### src/rtl/tomasulo_pkg.sv
// tomasulo_pkg: shared widths, func opcodes and reservation-station entry layout
// for the Tomasulo issue/execute slice.
package tomasulo_pkg;
   localparam int DATA_W     = 16;
   localparam int TAG_W      = 3;
   localparam int OP_W       = 4;
   localparam int RS_ENTRIES = 3;
   localparam int CNT_W      = 3;

   localparam logic [OP_W-1:0] OP_ADD = 4'd0;
   localparam logic [OP_W-1:0] OP_SUB = 4'd1;
   localparam logic [OP_W-1:0] OP_MUL = 4'd2;
   localparam logic [OP_W-1:0] OP_DIV = 4'd3;
   localparam logic [OP_W-1:0] OP_BEQ = 4'd4;
   localparam logic [OP_W-1:0] OP_BNE = 4'd5;

   typedef struct packed {
      logic [OP_W-1:0]   op;
      logic [DATA_W-1:0] vj;
      logic [DATA_W-1:0] vk;
      logic [TAG_W-1:0]  qj;
      logic [TAG_W-1:0]  qk;
      logic              pj;
      logic              pk;
      logic [TAG_W-1:0]  rob_tag;
   } rs_entry_t;
endpackage

### src/rtl/rs_oldest_pick.sv
// rs_oldest_pick: grants the oldest ready entry; i_age[a][b]=1 means entry a is older
// than entry b, and the diagonal is held at zero so a ready entry never blocks itself.
module rs_oldest_pick #(
   parameter int N = 3
) (
   input  logic [N-1:0]        i_ready,
   input  logic [N-1:0][N-1:0] i_age,
   output logic [N-1:0]        o_grant,
   output logic                o_valid
);
   assign o_valid = |i_ready;

   always_comb begin
      o_grant = i_ready;
      for (int i = 0; i < N; i++)
         for (int j = 0; j < N; j++)
            if (i_ready[j] && i_age[j][i]) o_grant[i] = 1'b0;
   end
endmodule

### src/rtl/reservation_station.sv
// reservation_station: one RS bank holding renamed instructions, waking operands from
// the CDB and dispatching the oldest fully-ready entry to its functional unit.
module reservation_station
   import tomasulo_pkg::*;
#(
   parameter int NUM_ENTRIES = RS_ENTRIES
) (
   input  logic              clk1,
   input  logic              rst_n,
   input  logic              flush,
   input  logic              issue_valid,
   output logic              issue_ready,
   input  logic [OP_W-1:0]   issue_op,
   input  logic [TAG_W-1:0]  issue_rob_tag,
   input  logic [DATA_W-1:0] issue_vj,
   input  logic [DATA_W-1:0] issue_vk,
   input  logic [TAG_W-1:0]  issue_qj,
   input  logic [TAG_W-1:0]  issue_qk,
   input  logic              issue_pj,
   input  logic              issue_pk,
   input  logic              cdb_valid,
   input  logic [TAG_W-1:0]  cdb_tag,
   input  logic [DATA_W-1:0] cdb_data,
   output logic              disp_valid,
   input  logic              disp_ready,
   output logic [OP_W-1:0]   disp_op,
   output logic [DATA_W-1:0] disp_vj,
   output logic [DATA_W-1:0] disp_vk,
   output logic [TAG_W-1:0]  disp_rob_tag,
   output logic [CNT_W-1:0]  count
);
   logic [NUM_ENTRIES-1:0]                  r_busy;
   rs_entry_t                               r_ent [NUM_ENTRIES];
   logic [NUM_ENTRIES-1:0][NUM_ENTRIES-1:0] r_age;
   logic [CNT_W-1:0]                        r_count;

   logic [NUM_ENTRIES-1:0] w_ready, w_grant, w_alloc_oh;
   logic                   w_pick_valid, w_alloc, w_disp, w_hit_j, w_hit_k;
   rs_entry_t              w_new;

   assign issue_ready = r_count < CNT_W'(NUM_ENTRIES);
   assign w_alloc     = issue_valid && issue_ready && !flush;
   assign w_disp      = w_pick_valid && disp_ready && !flush;
   assign w_hit_j     = issue_pj && cdb_valid && issue_qj == cdb_tag;
   assign w_hit_k     = issue_pk && cdb_valid && issue_qk == cdb_tag;
   assign count       = r_count;
   assign disp_valid  = w_pick_valid;

   // Operands broadcast in the issue cycle are captured directly into the new entry.
   assign w_new = '{op:      issue_op,
                    vj:      w_hit_j ? cdb_data : issue_vj,
                    vk:      w_hit_k ? cdb_data : issue_vk,
                    qj:      issue_qj,
                    qk:      issue_qk,
                    pj:      issue_pj && !w_hit_j,
                    pk:      issue_pk && !w_hit_k,
                    rob_tag: issue_rob_tag};

   always_comb begin
      w_ready    = '0;
      w_alloc_oh = '0;
      for (int i = 0; i < NUM_ENTRIES; i++)
         w_ready[i] = r_busy[i] && !r_ent[i].pj && !r_ent[i].pk;
      for (int i = NUM_ENTRIES - 1; i >= 0; i--)
         if (!r_busy[i]) begin
            w_alloc_oh    = '0;
            w_alloc_oh[i] = 1'b1;
         end
   end

   rs_oldest_pick #(.N(NUM_ENTRIES)) u_pick (
      .i_ready (w_ready),
      .i_age   (r_age),
      .o_grant (w_grant),
      .o_valid (w_pick_valid)
   );

   always_comb begin
      disp_op      = '0;
      disp_vj      = '0;
      disp_vk      = '0;
      disp_rob_tag = '0;
      for (int i = 0; i < NUM_ENTRIES; i++)
         if (w_grant[i]) begin
            disp_op      |= r_ent[i].op;
            disp_vj      |= r_ent[i].vj;
            disp_vk      |= r_ent[i].vk;
            disp_rob_tag |= r_ent[i].rob_tag;
         end
   end

   always_ff @(posedge clk1 or negedge rst_n) begin
      if (!rst_n) begin
         r_busy  <= '0;
         r_age   <= '0;
         r_count <= '0;
         for (int i = 0; i < NUM_ENTRIES; i++) r_ent[i] <= '0;
      end else if (flush) begin
         r_busy  <= '0;
         r_count <= '0;
      end else begin
         r_count <= r_count + CNT_W'(w_alloc) - CNT_W'(w_disp);
         for (int i = 0; i < NUM_ENTRIES; i++) begin
            if (w_disp && w_grant[i]) r_busy[i] <= 1'b0;
            if (r_busy[i] && r_ent[i].pj && cdb_valid && r_ent[i].qj == cdb_tag) begin
               r_ent[i].vj <= cdb_data;
               r_ent[i].pj <= 1'b0;
            end
            if (r_busy[i] && r_ent[i].pk && cdb_valid && r_ent[i].qk == cdb_tag) begin
               r_ent[i].vk <= cdb_data;
               r_ent[i].pk <= 1'b0;
            end
            // A new entry becomes younger than every other slot.
            if (w_alloc && w_alloc_oh[i]) begin
               r_busy[i] <= 1'b1;
               r_ent[i]  <= w_new;
               for (int j = 0; j < NUM_ENTRIES; j++) begin
                  r_age[i][j] <= 1'b0;
                  r_age[j][i] <= (j != i);
               end
            end
         end
      end
   end
endmodule
### config.mk
export PLATFORM = asap7
export DESIGN_NAME = reservation_station
export DESIGN_NICKNAME = d
export VERILOG_FILES = /design/src/rtl/tomasulo_pkg.sv /design/src/rtl/rs_oldest_pick.sv /design/src/rtl/reservation_station.sv
export SDC_FILE = /design/constraint.sdc
export NUM_CORES = 1
export LEC_CHECK = 0
export ABC_CLOCK_PERIOD_IN_PS = 820
export BUFFER_PORTS_ARGS = -buffer_cell BUFx2_ASAP7_75t_R
export CORE_MARGIN = 1
export CORE_UTILIZATION = 46
export CORNER = WC
export CTS_CLUSTER_DIAMETER = 15
export DETAILED_ROUTE_END_ITERATION = 10
export HOLD_SLACK_MARGIN = 12.0
export PLACE_DENSITY = 0.67
export SLEW_MARGIN = 10
export SYNTH_ARGS = -nofsm -noshare
export SYNTH_HDL_FRONTEND = slang
export SYNTH_SLANG_ARGS = --single-unit
### constraint.sdc
# times in ps, capacitances in fF
create_clock -name clk1 -period 820 [get_ports clk1]
set_clock_uncertainty 10 [all_clocks]
set_input_delay 164 -clock clk1 [delete_from_list [all_inputs] [get_ports clk1]]
set_output_delay 164 -clock clk1 [all_outputs]
set_load 5 [all_outputs]
### asap7_excerpts/config.mk
# Excerpt of asap7/config.mk
# A value set with ?= is a default, which the design's own settings replace.
export DONT_USE_CELLS          = *x1p*_ASAP7* *xp*_ASAP7*
export DONT_USE_CELLS          += SDF* ICG*
export IO_PLACER_H             ?= M4
export IO_PLACER_V             ?= M5
export PLACE_DENSITY ?= 0.60
export MIN_ROUTING_LAYER       ?= M2
export MIN_CLK_ROUTING_LAYER   ?= M4
export MAX_ROUTING_LAYER       ?= M7
### asap7_excerpts/tech.lef
# Excerpt of asap7/lef/asap7_tech_1x_201209.lef
LAYER M1
  TYPE ROUTING ;
  DIRECTION VERTICAL ;
  PITCH 0.036 ;
  WIDTH 0.018 ;
END M1
LAYER M2
  TYPE ROUTING ;
  DIRECTION HORIZONTAL ;
  WIDTH 0.018 ;
  PITCH 0.045 0.036 ;
END M2
LAYER M3
  TYPE ROUTING ;
  DIRECTION VERTICAL ;
  PITCH 0.036 ;
  WIDTH 0.018 ;
END M3
LAYER M4
  TYPE ROUTING ;
  DIRECTION HORIZONTAL ;
  PITCH 0.048 ;
  WIDTH 0.024 ;
END M4
LAYER M5
  TYPE ROUTING ;
  DIRECTION VERTICAL ;
  PITCH 0.048 ;
  WIDTH 0.024 ;
END M5
LAYER M6
  TYPE ROUTING ;
  DIRECTION HORIZONTAL ;
  PITCH 0.064 ;
  WIDTH 0.032 ;
END M6
LAYER M7
  TYPE ROUTING ;
  DIRECTION VERTICAL ;
  PITCH 0.064 ;
  WIDTH 0.032 ;
  TYPE ROUTING ;
  DIRECTION VERTICAL ;
END M7
# Excerpt of asap7/lef/asap7sc7p5t_28_R_1x_220121a.lef
SITE asap7sc7p5t
  CLASS CORE ;
  SIZE 0.054 BY 0.270 ;
END asap7sc7p5t
### asap7_excerpts/setRC.tcl
# Excerpt of asap7/setRC.tcl
# kohm/um and fF/um, for estimates until the routed wires are extracted.
set_layer_rc -layer M2 -resistance 4.62311E-02 -capacitance 1.84542E-01
set_layer_rc -layer M3 -resistance 3.63251E-02 -capacitance 1.53955E-01
set_layer_rc -layer M4 -resistance 2.03083E-02 -capacitance 1.89434E-01
set_layer_rc -layer M5 -resistance 1.93005E-02 -capacitance 1.71593E-01
set_layer_rc -layer M6 -resistance 1.18619E-02 -capacitance 1.76146E-01
set_layer_rc -layer M7 -resistance 1.25311E-02 -capacitance 1.47030E-01
set_wire_rc -signal -resistance 3.23151E-02 -capacitance 1.73323E-01
set_wire_rc -clock -resistance 5.13971E-02 -capacitance 1.44549E-01
### asap7_excerpts/cells.lib
/* Excerpt of the cell library that the flow read, with its values unchanged. Cells: for some kinds
   of gate, the type with the most instances after synthesis of the first run. It also covers part
   of the worst setup path after layout of the first run. Delay tables are given for some arcs of
   that path, cut to the rows and columns near its slews and loads. Of an arc's conditions, only
   those that set its delay on the path are kept. Units and nominal conditions, the same in each
   file, are given once. Everything else is left out. */
/* asap7/lib/NLDM/asap7sc7p5t_AO_RVT_SS_nldm_211120.lib.gz */
library (asap7sc7p5t_AO_RVT_SS_nldm_211120) {
  delay_model : table_lookup;
  capacitive_load_unit (1,ff);
  leakage_power_unit : "1pW";
  time_unit : "1ps";
  voltage_unit : "1V";
  input_threshold_pct_fall : 50;
  input_threshold_pct_rise : 50;
  nom_temperature : 100;
  nom_voltage : 0.63;
  output_threshold_pct_fall : 50;
  output_threshold_pct_rise : 50;
  slew_lower_threshold_pct_fall : 10;
  slew_lower_threshold_pct_rise : 10;
  slew_upper_threshold_pct_fall : 90;
  slew_upper_threshold_pct_rise : 90;
  operating_conditions (PVT_0P63V_100C) {
    process : 1;
    temperature : 100;
    voltage : 0.63;
  }
  lu_table_template (delay_template_7x7_x1) {
    variable_1 : input_net_transition;
    variable_2 : total_output_net_capacitance;
  }
  cell (AO21x1_ASAP7_75t_R) {
    area : 0.08748;
    leakage_power () {
      value : 1595.57;
    }
    pin (Y) {
      direction : output;
      function : "(A1 * A2) + (B)";
    }
    pin (A1) {
      direction : input;
      capacitance : 0.514506;
    }
    pin (A2) {
      direction : input;
      capacitance : 0.528252;
    }
    pin (B) {
      direction : input;
      capacitance : 0.529141;
    }
  }
  cell (AO221x2_ASAP7_75t_R) {
    area : 0.16038;
    pin (Y) {
      direction : output;
      function : "(A1 * A2) + (B1 * B2) + (C)";
      timing () {
        related_pin : "B1";
        timing_sense : positive_unate;
        timing_type : combinational;
        when : "(A1 * !A2 * B2 * !C)";
        cell_rise (delay_template_7x7_x1) {
          index_1 ("20, 40");
          index_2 ("11.52, 23.04, 46.08");
          values ( \
            "82.471, 119.851, 193.792", \
            "89.4772, 126.741, 200.693" \
          );
        }
      }
    }
    pin (A1) {
      direction : input;
      capacitance : 0.436488;
    }
    pin (A2) {
      direction : input;
      capacitance : 0.404571;
    }
    pin (B1) {
      direction : input;
      capacitance : 0.483565;
    }
    pin (B2) {
      direction : input;
      capacitance : 0.450588;
    }
    pin (C) {
      direction : input;
      capacitance : 0.447812;
    }
  }
}
/* asap7/lib/NLDM/asap7sc7p5t_INVBUF_RVT_SS_nldm_220122.lib.gz */
library (asap7sc7p5t_INVBUF_RVT_SS_nldm_211120) {
  lu_table_template (delay_template_7x7_x1) {
    variable_1 : input_net_transition;
    variable_2 : total_output_net_capacitance;
  }
  cell (BUFx2_ASAP7_75t_R) {
    area : 0.0729;
    pin (Y) {
      direction : output;
      function : "A";
      timing () {
        related_pin : "A";
        timing_sense : positive_unate;
        timing_type : combinational;
        cell_rise (delay_template_7x7_x1) {
          index_1 ("80, 160");
          index_2 ("5.76, 11.52");
          values ( \
            "62.1418, 80.8792", \
            "76.5867, 95.437" \
          );
        }
      }
    }
    pin (A) {
      direction : input;
      capacitance : 0.5065;
    }
  }
  cell (INVx1_ASAP7_75t_R) {
    area : 0.04374;
    leakage_power () {
      value : 707.158;
    }
    pin (Y) {
      direction : output;
      function : "!A";
      timing () {
        related_pin : "A";
        timing_sense : negative_unate;
        timing_type : combinational;
        cell_rise (delay_template_7x7_x1) {
          index_1 ("20, 40, 80, 160");
          index_2 ("1.44, 2.88");
          values ( \
            "20.0288, 29.3156", \
            "26.8262, 36.9058", \
            "36.0015, 49.924", \
            "47.861, 67.3146" \
          );
        }
        cell_fall (delay_template_7x7_x1) {
          index_1 ("20, 40");
          index_2 ("0.72, 1.44");
          values ( \
            "13.3213, 17.2632", \
            "17.9629, 23.5335" \
          );
        }
      }
    }
    pin (A) {
      direction : input;
      capacitance : 0.578766;
    }
  }
}
/* asap7/lib/NLDM/asap7sc7p5t_OA_RVT_SS_nldm_211120.lib.gz */
library (asap7sc7p5t_OA_RVT_SS_nldm_211120) {
  lu_table_template (delay_template_7x7_x1) {
    variable_1 : input_net_transition;
    variable_2 : total_output_net_capacitance;
  }
  cell (OA222x2_ASAP7_75t_R) {
    area : 0.17496;
    pin (Y) {
      direction : output;
      function : "(A1 * B1 * C1) + (A1 * B1 * C2) + (A1 * B2 * C1) + (A1 * B2 * C2) + (A2 * B1 * C1) + (A2 * B1 * C2) + (A2 * B2 * C1) + (A2 * B2 * C2)";
      timing () {
        related_pin : "B1";
        timing_sense : positive_unate;
        timing_type : combinational;
        when : "(!A1 * A2 * !B2 * !C1 * C2)";
        cell_rise (delay_template_7x7_x1) {
          index_1 ("40, 80");
          index_2 ("1.44, 2.88, 5.76");
          values ( \
            "56.895, 63.8636, 75.362", \
            "66.353, 73.385, 84.9043" \
          );
        }
      }
    }
    pin (A1) {
      direction : input;
      capacitance : 0.547698;
    }
    pin (A2) {
      direction : input;
      capacitance : 0.503609;
    }
    pin (B1) {
      direction : input;
      capacitance : 0.502966;
    }
    pin (B2) {
      direction : input;
      capacitance : 0.459645;
    }
    pin (C1) {
      direction : input;
      capacitance : 0.506426;
    }
    pin (C2) {
      direction : input;
      capacitance : 0.476348;
    }
  }
}
/* asap7/lib/NLDM/asap7sc7p5t_SEQ_RVT_SS_nldm_220123.lib */
library (asap7sc7p5t_SEQ_RVT_SS_nldm_220123) {
  lu_table_template (delay_template_7x7) {
    variable_1 : input_net_transition;
    variable_2 : total_output_net_capacitance;
  }
  cell (DFFASRHQNx1_ASAP7_75t_R) {
    area : 0.37908;
    leakage_power () {
      value : 4004.39;
    }
    pin (QN) {
      direction : output;
      function : "IQN";
      timing () {
        related_pin : "CLK";
        timing_sense : non_unate;
        timing_type : rising_edge;
        cell_fall (delay_template_7x7) {
          index_1 ("20, 40");
          index_2 ("2.88, 5.76");
          values ( \
            "109.433, 129.978", \
            "116.347, 136.878" \
          );
        }
      }
    }
    pin (CLK) {
      direction : input;
      capacitance : 0.433982;
    }
    pin (D) {
      direction : input;
      capacitance : 0.527811;
    }
    pin (RESETN) {
      direction : input;
      capacitance : 0.704025;
    }
    pin (SETN) {
      direction : input;
      capacitance : 1.02641;
    }
    ff (IQN,IQNN) {
      clear : "!SETN";
      clocked_on : "CLK";
      next_state : "!D";
      preset : "!RESETN";
    }
  }
}
/* asap7/lib/NLDM/asap7sc7p5t_SIMPLE_RVT_SS_nldm_211120.lib.gz */
library (asap7sc7p5t_SIMPLE_RVT_SS_nldm_211120) {
  lu_table_template (delay_template_7x7_x1) {
    variable_1 : input_net_transition;
    variable_2 : total_output_net_capacitance;
  }
  cell (AND3x1_ASAP7_75t_R) {
    area : 0.08748;
    pin (Y) {
      direction : output;
      function : "(A * B * C)";
      timing () {
        related_pin : "C";
        timing_sense : positive_unate;
        timing_type : combinational;
        cell_rise (delay_template_7x7_x1) {
          index_1 ("40, 80");
          index_2 ("0.72, 1.44");
          values ( \
            "41.2338, 47.1267", \
            "47.3412, 53.3992" \
          );
        }
      }
    }
    pin (A) {
      direction : input;
      capacitance : 0.548668;
    }
    pin (B) {
      direction : input;
      capacitance : 0.511133;
    }
    pin (C) {
      direction : input;
      capacitance : 0.510343;
    }
  }
}
# Word level (Yosys, flattened, before mapping)
# Cells that the tools add are included.
[totals]
ff_bits = 153
elab_cells = 187
out_inout_bits = 44
[op_classes]
eq_ne = 8
n_addsub = 2
n_reduce_logical = 80
bitwise_logic = 9
n_lt_le_gt_ge = 1
mux = 53
[ops]
columns = ["op", "count"]
rows = [
  ["$mux W16", 14],
  ["$mux W43", 3],
  ["$or A16 B16 Y16", 4],
  ["$logic_and A1 B1 Y1", 46],
  ["$mux W3", 10],
  ["$eq A3 B3 Y1", 8],
  ["$reduce_and A2 Y1", 12],
  ["$mux W1", 22],
  ["$reduce_bool A2 Y1", 9],
  ["$mux W4", 4],
  ["$logic_not A1 Y1", 9],
  ["$reduce_bool A3 Y1", 3],
  ["$or A4 B4 Y4", 2],
  ["$or A3 B3 Y3", 2],
  ["$add A3 B1 Y3", 1],
  ["$lt A3 B2 Y1 const B", 1],
  ["$reduce_or A3 Y1", 1],
  ["$sub A3 B1 Y3", 1],
  ["$not A1 Y1", 1],
]

# Logic depth before layout (Yosys ltp)
# Gate-level depths: netlist of the first run.
[depth]
word_depth = 11
mapped_depth = 10

# Cells and area by module
# From an unflattened synthesis of the first run, not the netlist that was laid out.
[unflattened]
hier_cells = 922
area_unflattened_um2 = 144.123
[modules_own_cells]
columns = ["mod", "seq_area_each_um2", "cells_per_inst", "area_each_um2", "n_inst"]
rows = [
  ["reservation_station", 57.999, 911, 143.146, 1],
  ["rs_oldest_pick", 0.000, 11, 0.977, 1],
]

# Worst setup path after synthesis of the first run
# No wires, ideal clock.
[synth_path]
kind = "input-to-reg"
startpoint = "input port flush"
endpoint = "register r_count[2] (netlist: count[2])"
path_buffers = 1
arrival_time_ps = 565.2
path_slack_ps = 210.7
stages = 10
cell_sequence = "BUFx2 > INVx1 > AND2x2 > OA21x2 > OR3x1 > AO21x1 > FAx1 > XNOR2x2 > XNOR2x2 > AND2x2"
[synth_via]
elab_chain_cells = 5
word_cells_on_any_way = 6
[synth_rtl]
columns = ["item", "line", "source"]
rows = [
  ["from (decl)", "reservation_station.sv:10", "input logic flush,"],
  ["$logic_not A1 Y1", "reservation_station.sv:42, reservation_station.sv:43", ""],
  ["$logic_and A1 B1 Y1", "reservation_station.sv:42", "assign w_alloc = issue_valid && issue_ready && !flush;"],
  ["$add A3 B1 Y3", "reservation_station.sv:102", "r_count <= r_count + CNT_W'(w_alloc) - CNT_W'(w_disp);"],
  ["$sub A3 B1 Y3", "reservation_station.sv:102", ""],
  ["$mux W3 (*)", "reservation_station.sv:98", "end else if (flush) begin"],
  ["to (signal assigned)", "reservation_station.sv:102", ""],
  ["to (decl)", "reservation_station.sv:35", "logic [CNT_W-1:0] r_count;"],
]
# Mark *: on every way between the ends. The rest lies on a longest branch, timed or not.
# A chain may end at the register's enable or synchronous reset.

# Worst setup path after layout of the first run
[layout_path]
startpoint = "register r_busy[2]"
endpoint = "output port disp_op[3]"
[layout_via]
elab_chain_cells = 9
word_cells_on_any_way = 13
[layout_rtl]
columns = ["item", "line", "source"]
rows = [
  ["from (decl)", "reservation_station.sv:32", "logic [NUM_ENTRIES-1:0] r_busy;"],
  ["from (signal assigned)", "reservation_station.sv:94", "r_busy <= '0;"],
  ["from (signal assigned)", "reservation_station.sv:99", "r_busy <= '0;"],
  ["from (signal, indexed assignment)", "reservation_station.sv:104", "if (w_disp && w_grant[i]) r_busy[i] <= 1'b0;"],
  ["$logic_and A1 B1 Y1 (*) (2 in a row)", "reservation_station.sv:63", "w_ready[i] = r_busy[i] && !r_ent[i].pj && !r_ent[i].pk;"],
  ["$logic_and A1 B1 Y1", "rs_oldest_pick.sv:17", "if (i_ready[j] && i_age[j][i]) o_grant[i] = 1'b0;"],
  ["$mux W1", "rs_oldest_pick.sv:17", ""],
  ["$mux W4", "reservation_station.sv:84", "if (w_grant[i]) begin"],
  ["$or A4 B4 Y4", "reservation_station.sv:85", "disp_op |= r_ent[i].op;"],
  ["$mux W4", "reservation_station.sv:84", ""],
  ["$or A4 B4 Y4", "reservation_station.sv:85", ""],
  ["$mux W4 (*)", "reservation_station.sv:84", ""],
  ["to (decl)", "reservation_station.sv:26", "output logic [OP_W-1:0] disp_op,"],
]
# Marked as above.

# Use of the excerpt's cells after synthesis of the first run
[synth_cells_by_type]
columns = ["lib_cell", "count", "total_area_um2"]
rows = [
  ["DFFASRHQNx1", 153, 57.999],
  ["INVx1", 111, 4.855],
  ["AO21x1", 96, 8.398],
  ["BUFx2", 55, 4.010],
  ["OA222x2", 39, 6.823],
  ["AND3x1", 39, 3.412],
  ["types not in the excerpt (30)", 373, 41.422],
  ["all cells", 866, 126.919],
]

# Cell delays on the worst setup path of the routed design of the first run
# With extracted wires. A load is pins plus wire; the timer also models wire resistance, so a delay can differ from the table's value at that load.
[layout_launch]
kind = "reg-to-output"
launch_clock_arrival_ps = 126.2
[layout_arcs]
columns = ["lib_cell", "arc", "edge_in_out", "wire_delay_in_ps", "in_slew_ps", "output_load_fF", "arc_delay_ps", "t_out_ps"]
rows = [
  ["DFFASRHQNx1", "CLK->QN", "rise->fall", 0.0, 26.0, 3.41, 115.1, 241.3],
  ["INVx1", "A->Y", "fall->rise", 0.4, 66.2, 2.59, 42.8, 284.6],
  ["AND3x1", "C->Y", "rise->rise", 0.1, 53.2, 1.27, 47.8, 332.5],
  ["AO221x2", "B1->Y", "rise->rise", 0.1, 28.3, 13.68, 91.0, 423.6],
  ["BUFx2", "A->Y", "rise->rise", 1.1, 112.8, 7.07, 71.9, 496.6],
  ["OA222x2", "B1->Y", "rise->rise", 1.1, 59.3, 1.00, 59.3, 556.9],
  ["INVx1", "A->Y", "rise->fall", 0.1, 21.8, 0.57, 12.9, 570.0],
  ["BUFx2", "A->Y", "fall->fall", 0.0, 11.8, 5.31, 40.7, 610.7],
]
[layout_capture]
arrival_time_ps = 611.7
required_ps = 646.0
path_slack_ps = 34.3

==> metrics.csv, run 1 <==
metric,value,unit
top post-synthesis cells by count,"153 x DFFASRHQNx1, 111 x INVx1, 96 x AO21x1, 55 x BUFx2, 55 x NAND2x1",
ranking of synthesized cells by area,"DFFASRHQNx1 46%, AO21x1 6.6%, OA222x2 5.4%, INVx1 3.8%, NAND2x1 3.8%",
hold buffers post-CTS,0,
Critical Path Source Type,flip-flop,
Initial Utilization,0.4648,
grt total ovfl,0,
Die X,18.61,um
total CTS buffers,17,
clock sink count,153,
Routability Congestion,0.5688,
I/O pin cnt,116,
DRC Markers,0,
Clock Tree Root,BUFx4,
largest net degree at the start of global routing,86,
diode count,0,
share of layout cells above drive strength 1,0.3245,
drt first pass iters,4,
RSZ-0062 raised after global routing,false,
Buffers on Ports,115,
register area,58.00,um^2
Clock Path Buffers,2,
fin cells,1222,
"critical path fanouts, max",14,
CTS resizes,0,
number of global-route vias before repair,8175,
Netlist cell types,36,
cell breakdown of the critical path,INVx1 > AND3x1 > AO221x2 > BUFx2 > OA222x2 > INVx1 > BUFx2,
pwr dens,5512,nW/um^2
DP HPWL,2072,um
share of the yosys chip area belonging to registers,0.4570,
Vias/cell,7.790,
final setup violation count,0,
core area,273.0,um^2
clk slew on worst S/H paths,26,ps
crit path DAT,612,ps
final hold vios,0,
vias,9519,
worst skew pair latency,127,ps
CP peak stage delay,115,ps
Setup TNS,0,ps
fmax,1.273,GHz
post-CTS setup buffers,0,
fraction of registers with async set/reset,1.000,
nets@finish,1160,
"antenna viol nets, final",0,
H-tree Lvls,4,
max-slew violation total from the final report,0,
Die Ht,18.61,um
final wirelength,3096,um
Yosys reg bits,153,
post-layout min period,785.7,ps
WL per Instance,2.534,um
buffers and inverters on the worst path,4,
Synth Flop Type,DFFASRHQNx1,
WP data required,646,ps
CTS tree,built,
Synth top area share,0.4570,
Layout fillers,1451,
leakage power,1416,nW
CP max-delay cell,DFFASRHQNx1,
max_slew headroom,0.1224,
first-pass GRT wire length,4630,um
most common cell in the netlist,DFFASRHQNx1,
Worst Setup End Kind,output pin,
Mean Syn Cell Area,0.1466,um^2
synth warn,1,
Synth Instances,866,
Setup CP Type,flip-flop to output pin,
Multi-input gate area,56.47,um^2
Area Growth Syn to Fin,15.34,%
MaxCap Viol Count,0,
pin slew with the least headroom to its limit,280.8,ps
DIE AREA,346.3,um^2
Hold Path Class,primary input to asynchronous set/reset pin,
Cell Rows,61,
synthesized area,126.9,um^2
status,"complete, no violations",
GRT Util Overall,0.1068,
Final period util,0.9582,
placed cells,1186,
Iter 0 DRT Violations,300,
Worst VDD drop,2312,uV
Yosys top cell by area,DFFASRHQNx1,
critical path's top delay family,buffers and inverters,
==> per-layer routing <==
| metal | up-vias | GRT usage | wire length, um |
|---|---|---|---|
| M7 | - | 0 | 0 |
| M6 | 0 | 0 | 0 |
| M5 | 0 | 0.01992 | 78 |
| M4 | 90 | 0.02900 | 366 |
| M3 | 757 | 0.2118 | 1491 |
| M2 | 5321 | 0.2652 | 1159 |
| M1 | 3351 | - | - |
==> flip-flops by register name (all words and copies together), names as in the netlist <==
register / flops
count: 3
r_age: 6
r_busy: 3
r_ent: 141
==> logic make-up (layout without fill, tap and decap cells) <==
kind of cell | Yosys count | count (layout) | synth area share
AND/OR/NAND/NOR | 225 | 225 | 0.1631
flip-flops | 153 | 153 | 0.4570
other | 1 | 153 | 0.0003446
AO/OA/AOI/OAI | 256 | 256 | 0.2418
buffers and inverters | 200 | 282 | 0.09810
adder cells (fa/ha/maj) | 1 | 1 | 0.001608
XOR/XNOR | 30 | 30 | 0.03802
==> report_power, final <==
part	internal, W	switching, W	total (W)
sequential	0.000290	0.0000599	0.000351
combinational	0.000161	0.000138	0.000300
clock	0.0000772	0.0000787	0.000156
==> cell usage in the layout (no fill, tap or decap), types with 3 or more instances in the layout <==
master	n
DFFASRHQNx1	153
TIEHIx1	153
BUFx2	131
INVx1	111
AO21x1	96
NAND2x1	55
NOR2x1	42
AND3x1	39
OA21x2	39
OA222x2	39
AND2x2	34
AO221x1	28
OR3x1	22
OA211x2	18
XOR2x2	18
AND5x1	16
AO222x2	16
BUFx10	16
XNOR2x2	11
AO32x1	6
BUFx6f	5
OR2x2	4
OR5x1	4
AO22x1	4
CKINVDCx5p33	4
AO221x2	3
AOI21x1	3
OR4x1	3
OAI21x1	3
INVx3	3
==> stage by stage <==
step	utilization	power (W)	setup slack, ps	area (um^2)	hold slack (ps)
detailed placement	0.5122	0.0006507	158.2	139.9	74.42
CTS	0.5351	0.0008063	19.84	146.1	57.05
finish	0.5361	0.0008069	34.29	146.4	39.01
global placement	0.5122	0.0006505	164.5	139.9	73.80
floorplan	-	0.0006128	210.7	133.6	70.37
global route	0.5361	0.0008323	17.91	146.4	43.20
==> area by class of cell <==
class,instances,share of cell area
repair buffers,139,0.07221
multi-input cells,512,0.3858
well taps,122,0.02430
tie cells,153,0.04572
flip-flops and latches,153,0.3962
clock buffers,17,0.02301
inverters,111,0.03317
clock inverters,15,0.01962
==> path summary, 6_finish.rpt <==
check	from	to	slack [ps]	depth (start not counted)
min reg2reg	r_age[6]	r_age[6]	75	1
max	r_busy[2]	disp_op[3]	34	7
max reg2reg	r_busy[2]	count[2]	243	9
min	rst_n	count[2]	39	1
max in group asynchronous	rst_n	r_ent[124]	519	2
min in group clk1	issue_op[2]	r_ent[139]	59	2
No activity file was read; power rests on OpenSTA's default activity.
==> run 2: changes to the inputs <==
Settings changed: SYNTH_HIERARCHICAL set to 1, SYNTH_MINIMUM_KEEP_SIZE set to 0.
==> metrics.csv, run 2 <==
metric,value,unit,change
post-synthesis xor/xnor area fraction,0.03723,,-0.0007960
synthesized area,144.1,um^2,+14%
H-tree Lvls,4,,unchanged
Placement Cell Area,156.9,um^2,+12%
share of layout cells above drive strength 1,0.3810,,+0.05641
largest registers,"r_ent: 141 flops, r_age: 6 flops",,
Logic pwr share,0.415,,+0.043
"critical path fanouts, max",31,,+17
"antenna viol nets, final",0,,unchanged
pwr dens,5127,nW/um^2,-7.0%
hold slack final,51.28,ps,+12.27 ps
Clock Path Buffers,2,,unchanged
Netlist cell types,40,,+11%
synth warn,33,,+32
"worst slack, placed",116.6,ps,-41.54 ps
worst skew pair latency,127,ps,about the same
max_slew headroom,0.1663,,+0.04389
Synth Instances,922,,+6.5%
complex-gate fraction of the synthesized area,0.3302,,+0.08838
buffers and inverters on the worst path,3,,-1
DIE AREA,388.1,um^2,+12%
Iter 0 DRT Violations,331,,+10%
Routability Congestion,0.5687,,about the same
final hold vios,0,,unchanged
worst r2r dst,count[2],,
Net Sw Frac,0.3342,,-0.009019
cell breakdown of the critical path,INVx1 > AND3x1 > AND3x2 > BUFx6f > AO222x2 > BUFx2,,
worst r2r src,r_busy[0],,
Buffers on Ports,115,,unchanged
max FFs per register,141,,unchanged
Yosys reg bits,153,,unchanged
M2 Wirelength,1337,um,+15%
Clock Tree Root,BUFx4,,
I/O pin cnt,116,,unchanged
WP data required,646,ps,about the same
MaxCap Viol Count,0,,unchanged
DP HPWL,2464,um,+19%
GRT Util Overall,0.1156,,+0.008779
clock sink count,153,,unchanged
Vias/cell,8.482,,+8.9%
Hold Path Class,primary input to asynchronous set/reset pin,,
post-layout min period,783.7,ps,-2.024 ps
first-pass GRT wire length,5590,um,+21%
critical path's top delay family,simple AND/OR/NAND/NOR gates,,
final instance area,162.1,um^2,+11%
Cell Rows,65,,+6.6%
Die Ht,19.70,um,+5.9%
CP peak stage delay,117,ps,+2 ps
CTS tree,built,,
final wirelength,3737,um,+21%
most common cell in the netlist,DFFASRHQNx1,,
max-slew violation total from the final report,0,,unchanged
RSZ-0062 raised after global routing,false,,
Flop pwr share,0.396,,-0.039
fmax,1.276,GHz,+0.26%
total CTS buffers,17,,unchanged
most frequent cells in the layout,"153 x DFFASRHQNx1, 153 x TIEHIx1, 146 x INVx1",,
Final period util,0.9557,,-0.002469
top post-synthesis cells by count,"153 x DFFASRHQNx1, 146 x INVx1, 76 x AO21x1, 71 x AO222x2, 65 x BUFx2",,
clock network fraction of total power,0.189,,-0.004
Internal,0.0005520,W,+4.4%
worst setup margin,36.32,ps,+2.024 ps
slack of the worst reg-to-reg path,164,ps,-78 ps
largest family of logic cells by synthesized area,compound AO/OA/AOI/OAI gates,,
M4 routed WL,498,um,+36%
Synth top area share,0.4024,,-0.05455
number of global-route vias before repair,9673,,+18%
Critical Path Source Type,flip-flop,,
Adder-Cell Fraction of Synth Area,0.001416,,-0.0001920
CP max-delay cell,DFFASRHQNx1,,
Initial Utilization,0.4651,,about the same
status,"complete, no violations",,
core area,309.9,um^2,+13%
Area Growth Syn to Fin,12.50,%,
Synth Flop Type,DFFASRHQNx1,,
DRC Markers,0,,unchanged
Setup CP Type,flip-flop to output pin,,
reported net switching power,0.0002778,W,+0.32%
Mean Syn Cell Area,0.1563,um^2,+6.7%
share of the yosys chip area belonging to registers,0.4024,,-0.05455
nets@finish,1215,,+4.7%
overall power,0.0008313,W,+3.0%
Setup TNS,0,ps,unchanged
"Most flops, register",r_ent,,
fraction of registers with async set/reset,1.000,,unchanged
crit path DAT,610,ps,-2 ps
simple-gate share of the synthesized area,0.1275,,-0.03566
final setup violation count,0,,unchanged
Worst VDD drop,1588,uV,-31%
Reg2Reg Depth,10,,+1
largest net degree at the start of global routing,90,,+4.7%
diode count,0,,unchanged
leakage power,1483,nW,+4.7%
vias,10900,,+14%
Worst Setup End Kind,output pin,,
WL per Instance,2.908,um,+15%
ranking of synthesized cells by area,"DFFASRHQNx1 40%, AO222x2 8.6%, AO211x2 5.2%, OA31x2 4.9%, OA221x2 4.9%",,
Yosys top cell by area,DFFASRHQNx1,,
clk slew on worst S/H paths,26,ps,about the same
grt total ovfl,0,,unchanged
pin slew with the least headroom to its limit,266.8,ps,-14.05 ps
Die X,19.70,um,+5.9%
drt first pass iters,4,,unchanged
M3 wire len,1819,um,+22%
## run 2: changes by cell type after synthesis, moves of 20 or more
cell | previous run | this run
AO222x2 | 16 | 71
NAND2x1 | 55 | 5
OA222x2 | 39 | 0
INVx1 | 111 | 146
AO211x2 | 0 | 32
OA31x2 | 0 | 32
AO221x1 | 31 | 0
OA221x2 | 0 | 30
OR4x1 | 3 | 33
AO21x1 | 96 | 76
## run 2: metrics by stage
stage	std cells	utilization
after floorplan	1076	-
after global placement	1251	0.5064
after detailed placement	1251	0.5064
after CTS	1284	0.5229
final	1285	0.5232
after global routing	1285	0.5232
## run 2: layout make-up
cell class / count / area [um^2]
multi-input combinational: 528 / 71.54
tie: 156 / 6.823
clock buffer: 20 / 3.951
clock inverter: 12 / 1.094
timing repair buffer: 140 / 10.56
inverter: 146 / 6.386
sequential: 153 / 58.00
fill: 1584 / 147.8
tap: 130 / 3.791
## run 2: worst max-delay path by stage
stage / from / depth (start not counted) / slack [ps] / to
after floorplan: r_busy[1] / 10 / 145 / count[2]
after global placement: r_busy[1] / 7 / 130 / disp_op[0]
after detailed placement: r_busy[1] / 7 / 117 / disp_vj[14]
after CTS: r_busy[0] / 6 / 16 / disp_vj[13]
after global routing: r_busy[0] / 6 / 15 / disp_vj[12]
final: r_busy[0] / 6 / 36 / disp_vj[13]
## run 2: power groups by stage
stage	sequential, W	clock (W)	combinational [W]
2_1_floorplan	0.000329	0	0.000295
3_3_place_gp	0.000333	0	0.000338
3_5_place_dp	0.000334	0	0.000339
4_1_cts	0.000330	0.000159	0.000342
5_1_grt	0.000334	0.000164	0.000357
6_report	0.000329	0.000157	0.000345
## run 2: per-layer routing
| layer | part of all wire | global-route usage | vias up |
|---|---|---|---|
| M1 | - | - | 3722 |
| M2 | 0.36 | 0.2752 | 6117 |
| M3 | 0.49 | 0.2317 | 963 |
| M4 | 0.13 | 0.03640 | 97 |
| M5 | 0.022 | 0.02165 | 0 |
| M6 | 0 | 0 | 0 |
| M7 | 0 | 0 | - |
## run 2: kinds of logic (layout without fill, tap and decap cells)
group,after synthesis,in the layout
DFF,153,153
other,2,156
AOI/OAI and AO/OA,304,304
xor gates and xnor gates,33,33
and+or+nand+nor,190,190
adders and majority gates,1,1
buffers and inverters,239,318
## run 2: repair_timing
item                       4_1_cts  5_1_grt
setup buffers                    1        1
hold buffers                     0        0
setup endpoints to repair       30       30
gates resized for setup          0        2
pin swaps                        0        1
